`config.mk`:
```
export PLATFORM = asap7
export DESIGN_NAME = alu_cu_sequencer
export DESIGN_NICKNAME = d
export VERILOG_FILES = /design/src/rtl/alu_cu_sequencer.sv
export SDC_FILE = /design/constraint.sdc
export NUM_CORES = 1
export LEC_CHECK = 0
export ABC_AREA = 1
export BUFFER_PORTS_ARGS = -buffer_cell BUFx2_ASAP7_75t_R
export CAP_MARGIN = 40
export CORE_MARGIN = 1.2
export CORE_UTILIZATION = 60
export CORNER = BC
export DETAILED_ROUTE_END_ITERATION = 12
export HOLD_SLACK_MARGIN = 8.0
export PLACE_DENSITY = 0.88
export SYNTH_ARGS = -nofsm -noshare
export SYNTH_HDL_FRONTEND = slang
export SYNTH_SLANG_ARGS = --single-unit
```
`constraint.sdc`:
```
# times in ps, capacitances in fF
create_clock -name clk -period 365 [get_ports clk]
set_input_delay 91.25 -clock clk [delete_from_list [all_inputs] [get_ports clk]]
set_output_delay 91.25 -clock clk [all_outputs]
set_load 0.5 [all_outputs]
```
`src/rtl/alu_cu_sequencer.sv`:
```
// Control-unit sequencer: accepts one instruction at a time, drives an external ALU,
// and retires results into an 8 x 32 register file with Z/N/C status flags.
module alu_cu_sequencer (
  input  logic        clk,
  input  logic        rst_n,
  input  logic        instr_valid,
  output logic        instr_ready,
  input  logic [31:0] instr,
  output logic [5:0]  alu_opCode,
  output logic [31:0] alu_a,
  output logic [31:0] alu_b,
  output logic        alu_c,
  input  logic [31:0] alu_ans1,
  input  logic [31:0] alu_ans2,
  input  logic        alu_Z,
  input  logic        alu_N,
  output logic        done,
  output logic        illegal,
  output logic        flag_z,
  output logic        flag_n,
  output logic        flag_c,
  input  logic [2:0]  rd_addr,
  output logic [31:0] rd_data
);

  localparam logic [5:0] OP_LDI = 6'b000001;
  localparam logic [5:0] OP_LUI = 6'b000010;
  localparam logic [5:0] OP_ADD = 6'b100000;
  localparam logic [5:0] OP_SUB = 6'b100001;

  typedef enum logic [1:0] {
    ST_IDLE   = 2'd0,
    ST_DECODE = 2'd1,
    ST_EXEC   = 2'd2,
    ST_WB     = 2'd3
  } state_t;

  function automatic logic is_alu_op(input logic [5:0] op);
    case (op)
      6'b100000, 6'b100001,
      6'b110000, 6'b110001, 6'b110010, 6'b110011,
      6'b111000, 6'b111001, 6'b111010: is_alu_op = 1'b1;
      default:                         is_alu_op = 1'b0;
    endcase
  endfunction

  function automatic logic is_load_op(input logic [5:0] op);
    case (op)
      OP_LDI, OP_LUI: is_load_op = 1'b1;
      default:        is_load_op = 1'b0;
    endcase
  endfunction

  state_t      state_q, state_d;
  logic [5:0]  op_q, op_d;
  logic [2:0]  rd_q, rd_d;
  logic [2:0]  rs1_q, rs1_d;
  logic [2:0]  rs2_q, rs2_d;
  logic [15:0] imm_q, imm_d;
  logic [31:0] res_q, res_d;
  logic        rz_q, rz_d;
  logic        rn_q, rn_d;
  logic        rc_q, rc_d;
  logic [31:0] rf_q [8];
  logic [31:0] rf_d [8];
  logic        flag_z_q, flag_z_d;
  logic        flag_n_q, flag_n_d;
  logic        flag_c_q, flag_c_d;
  logic        done_q, done_d;
  logic        illegal_q, illegal_d;
  logic [5:0]  alu_op_q, alu_op_d;
  logic [31:0] alu_a_q, alu_a_d;
  logic [31:0] alu_b_q, alu_b_d;
  logic        alu_c_q, alu_c_d;
  logic [31:0] wb_val_s;
  logic        unused_bits_s;

  // Next-state, datapath and output computation for the sequencer
  always_comb begin
    state_d   = state_q;
    op_d      = op_q;
    rd_d      = rd_q;
    rs1_d     = rs1_q;
    rs2_d     = rs2_q;
    imm_d     = imm_q;
    res_d     = res_q;
    rz_d      = rz_q;
    rn_d      = rn_q;
    rc_d      = rc_q;
    rf_d      = rf_q;
    flag_z_d  = flag_z_q;
    flag_n_d  = flag_n_q;
    flag_c_d  = flag_c_q;
    done_d    = 1'b0;
    illegal_d = 1'b0;
    alu_op_d  = 6'd0;
    alu_a_d   = 32'd0;
    alu_b_d   = 32'd0;
    alu_c_d   = 1'b0;
    wb_val_s  = 32'd0;

    case (state_q)
      ST_IDLE: begin
        if (instr_valid) begin
          op_d    = instr[31:26];
          rd_d    = instr[25:23];
          rs1_d   = instr[22:20];
          rs2_d   = instr[19:17];
          imm_d   = instr[15:0];
          state_d = ST_DECODE;
        end else begin
          state_d = ST_IDLE;
        end
      end
      ST_DECODE: begin
        // ALU operands are registered here so they appear exactly for the EXEC cycle
        if (is_alu_op(op_q)) begin
          alu_op_d = op_q;
          alu_a_d  = rf_q[rs1_q];
          alu_b_d  = rf_q[rs2_q];
          alu_c_d  = flag_c_q;
          state_d  = ST_EXEC;
        end else if (is_load_op(op_q)) begin
          state_d = ST_WB;
        end else begin
          illegal_d = 1'b1;
          state_d   = ST_IDLE;
        end
      end
      ST_EXEC: begin
        res_d   = alu_ans1;
        rz_d    = alu_Z;
        rn_d    = alu_N;
        rc_d    = alu_ans2[0];
        state_d = ST_WB;
      end
      ST_WB: begin
        if (is_load_op(op_q)) begin
          if (op_q == OP_LUI) begin
            wb_val_s = {imm_q, 16'h0000};
          end else begin
            wb_val_s = {16'h0000, imm_q};
          end
          flag_z_d = (wb_val_s == 32'd0);
          flag_n_d = wb_val_s[31];
        end else begin
          wb_val_s = res_q;
          flag_z_d = rz_q;
          flag_n_d = rn_q;
          if ((op_q == OP_ADD) || (op_q == OP_SUB)) begin
            flag_c_d = rc_q;
          end else begin
            flag_c_d = flag_c_q;
          end
        end
        rf_d[rd_q] = wb_val_s;
        done_d     = 1'b1;
        state_d    = ST_IDLE;
      end
      default: begin
        state_d = ST_IDLE;
      end
    endcase

    rf_d[0] = 32'd0;
  end

  // State and datapath registers with synchronous active-low reset
  always_ff @(posedge clk) begin
    if (!rst_n) begin
      state_q   <= ST_IDLE;
      op_q      <= 6'd0;
      rd_q      <= 3'd0;
      rs1_q     <= 3'd0;
      rs2_q     <= 3'd0;
      imm_q     <= 16'd0;
      res_q     <= 32'd0;
      rz_q      <= 1'b0;
      rn_q      <= 1'b0;
      rc_q      <= 1'b0;
      for (int i = 0; i < 8; i++) begin
        rf_q[i] <= 32'd0;
      end
      flag_z_q  <= 1'b0;
      flag_n_q  <= 1'b0;
      flag_c_q  <= 1'b0;
      done_q    <= 1'b0;
      illegal_q <= 1'b0;
      alu_op_q  <= 6'd0;
      alu_a_q   <= 32'd0;
      alu_b_q   <= 32'd0;
      alu_c_q   <= 1'b0;
    end else begin
      state_q   <= state_d;
      op_q      <= op_d;
      rd_q      <= rd_d;
      rs1_q     <= rs1_d;
      rs2_q     <= rs2_d;
      imm_q     <= imm_d;
      res_q     <= res_d;
      rz_q      <= rz_d;
      rn_q      <= rn_d;
      rc_q      <= rc_d;
      rf_q      <= rf_d;
      flag_z_q  <= flag_z_d;
      flag_n_q  <= flag_n_d;
      flag_c_q  <= flag_c_d;
      done_q    <= done_d;
      illegal_q <= illegal_d;
      alu_op_q  <= alu_op_d;
      alu_a_q   <= alu_a_d;
      alu_b_q   <= alu_b_d;
      alu_c_q   <= alu_c_d;
    end
  end

  // Debug read sees pre-write contents during WB since the file updates on the edge
  assign rd_data     = rf_q[rd_addr];
  assign instr_ready = (state_q == ST_IDLE);
  assign alu_opCode  = alu_op_q;
  assign alu_a       = alu_a_q;
  assign alu_b       = alu_b_q;
  assign alu_c       = alu_c_q;
  assign done        = done_q;
  assign illegal     = illegal_q;
  assign flag_z      = flag_z_q;
  assign flag_n      = flag_n_q;
  assign flag_c      = flag_c_q;

  assign unused_bits_s = ^{instr[16], alu_ans2[31:1]};

endmodule

```
# Word level (Yosys, flattened, before mapping)

Cells that the tools add are included.

Reduce and logical (&&, ||, !) cells: 10
Mux-type cells: 31
Magnitude comparators: 5
Equal/unequal tests: 14
Bitwise operators: 7

Operators with widths:

| operator                                                    | number |
|---|---|
| two-way mux 32 bit                                          | 12 |
| binary-select mux 32 bit (select 3 bit)                     | 3 |
| bitwise mux 256 bit                                         | 1 |
| demux 32 bit (select 3 bit)                                 | 1 |
| equality test 6 bit (second input constant)                 | 9 |
| logical NOT 32 bit                                          | 1 |
| >= comparator 4 bit (second input constant)                 | 4 |
| inverter 3 -> 4 bit                                         | 4 |
| two-way mux 1 bit                                           | 11 |
| OR reduction 9 bit                                          | 1 |
| one-hot mux 2 bit (4 select lines)                          | 1 |
| equality test 6 x 1 -> 1 bit (second input constant)        | 1 |
| equality test 6 x 2 -> 1 bit (second input constant)        | 1 |
| AND reduction 3 bit                                         | 2 |
| equality test 2 bit (second input constant)                 | 2 |
| less-than comparator 4 x 1 -> 1 bit (second input constant) | 1 |
| two-way mux 2 bit                                           | 2 |
| inverter 1 bit                                              | 3 |
| OR reduction 3 bit                                          | 1 |
| equality test 2 x 1 -> 1 bit (second input constant)        | 1 |
| logical NOT 2 bit                                           | 1 |
| AND reduction 2 bit                                         | 1 |
| OR reduction 2 bit                                          | 1 |
| logical AND 1 bit                                           | 1 |
| logical OR 1 bit                                            | 1 |

Output and inout bits: 109
Bits in registers: 400
Input bits: 104
Logic and storage cells: 94

# Depth between registers and ports, before layout

Gate-level depths: netlist of the first run.

Depth after elaboration: 9
Depth in mapped cells: 9
Mapped depth without buffers: 6

# Worst setup path after synthesis of the first run

Ideal clock, no wire load.

Path kind: input -> output
Start: in rd_addr[0]
End: out rd_data[23]
Buffers on the path: 3
Setup slack: 79.2 ps
Arrival time: 194.6 ps
Data required time: 273.8 ps
Stages: 6
Cell sequence: BUFx2 BUFx2 BUFx2 AND3x1 NOR2x1 AOI22x1

Longest elaborated chain between the ends: 4

RTL lines:

| item                                                   | RTL line | text |
|---|---|---|
| from (decl)                                            | 22       | `input logic [2:0] rd_addr,` |
| inverter 3 -> 4 bit (not written as such)              | 218      | `assign rd_data = rf_q[rd_addr];` |
| binary-select mux 32 bit (select 3 bit)                | 218      |  |
| two-way mux 32 bit (not written as such) (2 in series) | 218      |  |
| to (decl)                                              | 23       | `output logic [31:0] rd_data` |

No other way between the ends. The select of a mux whose other input is x is not followed.

# Worst setup path after layout of the first run

Start: in rd_addr[1]
End: out rd_data[2]

Same word-level chain as after synthesis.

==> key figures, run 1 <==
Outcome
  • Outcome: complete, no violations

Timing
  • Final setup fails: 0
  • Tcrit/Tclk final: about 90%
  • RSZ-0062 raised after global routing: no
  • Fin Setup TNS: 0 ps
  • Max frequency: between 2000 and 3000 MHz
  • Worst slew pin tran: between 150 and 200 ps
  • Hold slack: 32.3 ps
  • Final Hold Viols: 0
  • Slew Viols, Final: 0
  • Tmin final: 338 ps
  • Relative slew margins: 42.0%
  • Setup Skew: between 7 and 8 ps

Flow run
  • Max Cap Violations: 0

Setup path
  • Critical path buffer and inverter count: 3
  • Req. time, crit path: 274 ps
  • Critical path's slowest cell: BUFx6f
  • CP max stage delay: between 20 and 30 ps
  • Worst-path fanout max: between 40 and 50
  • Delay-heaviest family, CP: buffers and inverters
  • Critical Path Most Common Cell: BUFx2
  • CP Data Arrival Time: between 200 and 250 ps
  • Critical Path Source: rd_addr[1]
  • Crit-path cells: BUFx2 -> BUFx6f -> NOR2x1 -> AO21x1 -> NAND2x1 -> AOI22x1 -> BUFx2
  • Launch point of the worst reg-to-reg path: rs2_q[0]
  • Crit Path Class: in2out
  • Nature of the critical path endpoint: primary output
  • Crit path launch type: input pin

Detailed routing
  • WL M2: approximately 2400 um
  • Total iterations of the first detailed-routing run: 4
  • Top sig layer: M5
  • Wire length on M4: ~1200 um
  • Initial drt markers: 397
  • Wire per inst: between 2 and 3 um
  • Drt total wl: just under 8000 um
  • # DRC: 0
  • Post-route ant nets: 0
  • DR vias/cell: a little over 8
  • Routed wl M3: 3960 um
  • Via count: 24600

Clocking
  • Clock slew at reported path FFs: 16 ps
  • Total CTS buffers: 20
  • CTS tree: done
  • Worst-skew pair later-pin latency: 72 ps
  • Clock Path Buffers: 3
  • Hold buffers post-CTS: 0
  • Root Buffer: BUFx8
  • Post-cts sizing count: 0
  • CTS sink cnt: 368
  • Post CTS Setup Buffer Count: 0
  • H-Tree Depth: 1

Layout
  • Area delta synth->final: 5.09%
  • Final-stage net count: 2939
  • Fraction of layout cells with a size suffix above 1: about 18%
  • N_diodes: 0

Die
  • Die Y: approximately 26 um
  • Ports: between 200 and 250
  • CORE AREA: between 500 and 600 um^2
  • # rows: slightly below 90
  • Initial Utilization: 61.0%
  • Die Width: ~26 um
  • Die ar.: approximately 690 um^2

Placed design
  • PortBufs: 180
  • Placer congestion estimate: between 0.5 and 0.6
  • Dpl hpwl: 5290 um

Yosys
  • Flop and latch count out of synthesis: ~370
  • Synth top area cells: DFFHQNx1 (32%), AOI21x1 (18%), OAI21x1 (13%)
  • Yosys warns: 1
  • Top cell type's share of synthesized area: between 30% and 40%
  • Post-synth net total: 2901
  • Biggest area consumer among synthesized cells: DFFHQNx1
  • Netlist cell types: 25
  • Syn Area/Cell: 0.121 um^2
  • Sequential area share after synthesis: 31.6%
  • Synthesized cell area: around 340 um^2
  • Post-Syn Instances: about 2800

Global route
  • Largest net degree at the start of global routing: 86
  • First-pass GRT wire length: about 12000 um
  • GRT overflow: 0
  • Gr usage total: ~14%
  • Vias in the first global route: 22700

Power
  • Lkg Pwr: 217 nW
  • Pwr dens: a little under 10000 nW/um^2
  • Worst ir drop on vdd: 4.78 mV

Worst hold path
  • Hold WC Path Type: in2reg
  • HP Start: instr[27]
==> kinds of logic (layout without fill, tap and decap cells) <==
family / after synthesis / count (layout) / share of synthesized area, %
buffers and inverters: 621 / 671 / 10.4
other: 1 / 1 / 0.0129
AND/OR/NAND/NOR: 576 / 576 / 16.0
flip-flops: 368 / 368 / 31.6
AO/OA/AOI/OAI: 1230 / 1230 / 42.0
XOR/XNOR: 1 / 1 / 0.0472
==> layout make-up <==
cell class | instances | area, um^2
clock buffers | 30 | 7.52
clock inverters | 4 | 0.292
fillers | 2608 | 200
inverters | 388 | 17.0
multi-input cells | 1807 | 197
flip-flops and latches | 368 | 107
well taps | 174 | 5.07
tie cells | 1 | 0.0437
repair buffers | 249 | 22.4
==> worst paths after layout <==
path	to	slack (ps)	cells past startpoint
max	rd_data[2]	27	7
min	op_q[1]	32	3
max reg2reg	alu_b[12]	80	6
min reg2reg	alu_c	35	1
==> report_power, final <==
| group | switching, mW | total [mW] | internal [mW] |
|---|---|---|---|
| registers | 0.0521 | 1.62 | 1.56 |
| logic | 0.509 | 0.755 | 0.245 |
| clock network | 0.538 | 1.11 | 0.576 |
==> placed cells by master (no fill, tap or decap), types with 2 or more instances in the layout <==
cell type and n:
BUFx3 37, BUFx2 183, AO21x1 164, AOI22x1 32, NAND2x1 182, NOR2x2 57, OA21x2 51, AND2x2 67
NOR2x1 227, BUFx6f 26, NAND2x2 7, OA211x2 35, AOI211x1 64, BUFx16f 22, DFFHQNx3 4, INVx3 5
DFFHQNx1 364, BUFx4f 2, NAND3x1 2, BUFx24 2, AND3x1 33, INVx2 3, OAI21x1 367, INVx1 384
BUFx12 3, AOI21x1 517, BUFx8 4
==> layer usage <==
metal / GRT usage (%) / vias up
M6: 0 / 0
M5: 1.45 / 0
M4: 3.71 / 173
M3: 29.5 / 1890
M2: 30.9 / 13300
M7: 0 / -
M1: - / 9251
==> registers in the layout, indices dropped and copies added, names as in the netlist <==
name / cells
rd_q: 3
rc_q: 1
alu_opCode: 6
state_q: 2
flag_n: 1
rs2_q: 3
rf_q: 224
alu_c: 1
flag_z: 1
done: 1
op_q: 6
alu_a: 32
res_q: 32
flag_c: 1
illegal: 1
imm_q: 16
rz_q: 1
alu_b: 32
rn_q: 1
rs1_q: 3
==> metrics by stage <==
stage | std cells | utilization (%) | power, mW | instance area [um^2] | setup slack (ps)
floorplan | 2797 | - | 2.31 | 340 | 79.2
global placement | 2982 | 62.4 | 2.40 | 347 | 42.0
detailed placement | 2987 | 62.7 | 2.41 | 349 | 39.9
CTS | 3021 | 64.1 | 3.48 | 357 | 39.0
global route | 3021 | 64.1 | 3.55 | 357 | 31.2
finish | 3021 | 64.1 | 3.48 | 357 | 26.6
==> synthesized netlist by cell type, drive strengths merged <==
master,n
TIELO,1
OAI21,367
AO21,164
BUF,233
NOR2,284
XOR2,1
NAND3,2
AOI21,517
AOI22,32
AND3,33
DFFHQN,368
OA211,35
NOR3,1
AND2,67
OA21,51
NAND2,189
AOI211,64
INV,388
==> worst register-to-register path, stage by stage, from the launching register on <==
cell	delay, ps
DFFHQNx3	83
NOR2x1	83
BUFx6f	40
NAND2x1	39
AOI21x1	11
INVx1	12
AOI21x1	10
Power figures use the tool's default switching activity.
==> run 2: changes to the inputs <==
--- a/config.mk
+++ b/config.mk
@@ -13,7 +13,7 @@
 export CORNER = BC
 export DETAILED_ROUTE_END_ITERATION = 12
 export HOLD_SLACK_MARGIN = 8.0
-export PLACE_DENSITY = 0.88
+export PLACE_DENSITY = 0.8
 export SYNTH_ARGS = -nofsm -noshare
 export SYNTH_HDL_FRONTEND = slang
 export SYNTH_SLANG_ARGS = --single-unit
==> key figures, run 2 (same netlist as run 1, synthesis figures left out) <==
Outcome
  • Outcome: complete, no violations

Clocking
  • Hold buffers post-CTS: 0 (unchanged)
  • Post CTS Setup Buffer Count: 0 (unchanged)
  • Post-cts sizing count: 0 (unchanged)
  • CTS tree: done
  • Clock slew at reported path FFs: 18 ps (+2 ps)
  • CTS sink cnt: 368 (unchanged)
  • H-Tree Depth: 1 (unchanged)
  • Clock Path Buffers: 3 (unchanged)
  • Root Buffer: BUFx8
  • Total CTS buffers: 20 (unchanged)
  • Worst-skew pair later-pin latency: 73 ps (about the same)

Setup path
  • Delay-heaviest family, CP: buffers and inverters
  • Crit-path cells: BUFx2 -> INVx3 -> BUFx6f -> AO21x1 -> AO21x1 -> AOI22x1 -> BUFx2
  • Critical path buffer and inverter count: 4 (+1)
  • Crit path launch type: input pin
  • Req. time, crit path: 274 ps (about the same)
  • CP max stage delay: 30 ps (+2 ps)
  • Crit Path Class: in2out
  • CP Data Arrival Time: 257 ps (+10 ps)
  • Worst-path fanout max: 25 (-49%)
  • Critical path's slowest cell: BUFx6f
  • Nature of the critical path endpoint: primary output

Detailed routing
  • Post-route ant nets: 0 (unchanged)
  • WL M2: 2700 um (+11%)
  • Total iterations of the first detailed-routing run: 4 (unchanged)
  • Via count: 24400 (-0.77%)
  • DR vias/cell: 8.06 (-0.83%)
  • Initial drt markers: 445 (+12%)
  • Wire per inst: 2.60 um (+1.5%)
  • # DRC: 0 (unchanged)
  • Routed wl M3: 3910 um (-1.2%)
  • Drt total wl: 7870 um (+1.6%)
  • Wire length on M4: 1090 um (-12%)

Timing
  • Final setup fails: 0 (unchanged)
  • Max frequency: 2870 MHz (-2.9%)
  • Relative slew margins: 32.3% (-9.7 points)
  • Tcrit/Tclk final: 95.5% (+2.8 points)
  • Fin Setup TNS: 0 ps (unchanged)
  • Setup Skew: 9.26 ps (+1.71 ps)
  • Slew Viols, Final: 0 (unchanged)
  • Final Hold Viols: 0 (unchanged)
  • Worst slew pin tran: 217 ps (+31.0 ps)
  • RSZ-0062 raised after global routing: no
  • Tmin final: 349 ps (+10.1 ps)

Power
  • Pwr dens: 10100 nW/um^2 (+3.5%)
  • Lkg Pwr: 218 nW (+0.45%)
  • Worst ir drop on vdd: 4.49 mV (-6.0%)

Global route
  • First-pass GRT wire length: 12000 um (+0.17%)
  • GRT overflow: 0 (unchanged)
  • Largest net degree at the start of global routing: 75 (-13%)
  • Vias in the first global route: 22300 (-1.7%)
  • Gr usage total: 13.8% (+0.17 points)

Layout
  • Most flop-heavy register: rf_q
  • N_diodes: 0 (unchanged)
  • Final Non-Filler Cells: 3023 (+0.066%)
  • Fraction of layout cells with a size suffix above 1: 17.9% (+0.058 points)
  • Largest register FFs: 224 (unchanged)
  • Commonest non-fill, non-tap cells in the layout: AOI21x1 (517), INVx1 (384), OAI21x1 (367)
  • Area delta synth->final: 5.51%
  • Final-stage net count: 2939 (unchanged)
  • # fillers: 2826 (+8.4%)
  • Most common cell after layout, fill and taps aside: AOI21x1

Die
  • Initial Utilization: 61.0% (unchanged)
  • # rows: 87 (unchanged)
  • Die Width: 26.2 um (unchanged)
  • Die ar.: 686 um^2 (unchanged)
  • CORE AREA: 557 um^2 (unchanged)
  • Ports: 213 (unchanged)
  • Die Y: 26.2 um (unchanged)

Placed design
  • Dpl hpwl: 5330 um (+0.72%)
  • PortBufs: 180 (unchanged)
  • Placer congestion estimate: 0.578 (+0.71%)
  • Number of instances in the placed design: 2985 (-0.067%)

Worst hold path
  • Hold WC Path Type: in2reg

Flow run
  • Max Cap Violations: 0 (unchanged)
==> run 2: final cells by class <==
type                       count  area, um^2  area share, %
clock buffer                  30        8.53           2.38
tap                          174        5.07           1.42
timing repair buffer         249        22.3           6.22
sequential                   368         107           30.0
tie                            1      0.0437         0.0122
multi-input combinational   1807         197           55.0
clock inverter                 6       0.816          0.228
inverter                     388        17.0           4.76
==> run 2: layer usage <==
layer | global-route usage [%] | up-vias | share of wire, %
M1 | - | 9253 | -
M2 | 32.5 | 13300 | 34
M3 | 28.9 | 1661 | 50
M4 | 3.19 | 168 | 14
M5 | 2.08 | 4 | 2.1
M6 | 0 | 0 | 0.025
M7 | 0 | - | 0
==> run 2: where the power goes <==
group	switching (mW)	internal (mW)	total, mW
registers	0.0434	1.56	1.61
logic	0.520	0.254	0.774
clock network	0.563	0.678	1.24
total	1.13	2.49	3.62
==> run 2: worst paths after layout <==
check | from | endpoint | slack (ps) | cells after the start
setup / recovery | rd_addr[1] | rd_data[26] | 16 | 7
setup reg to reg | rs1_q[0] | alu_a[10] | 87 | 7
hold / removal | instr[13] | imm_q[13] | 31 | 2
hold reg to reg | rs2_q[2] | rs2_q[2] | 39 | 1
==> run 2: through the flow <==
step	setup slack (ps)	power [mW]	utilization (%)	cell area, um^2	hold slack [ps]
after floorplan	79.2	2.31	-	340	35.1
after global placement	32.8	2.41	62.4	348	38.3
after detailed placement	33.5	2.42	62.6	348	38.9
after CTS	33.6	3.61	64.2	358	28.9
after global routing	22.3	3.69	64.3	358	28.0
final	16.5	3.62	64.3	358	31.2
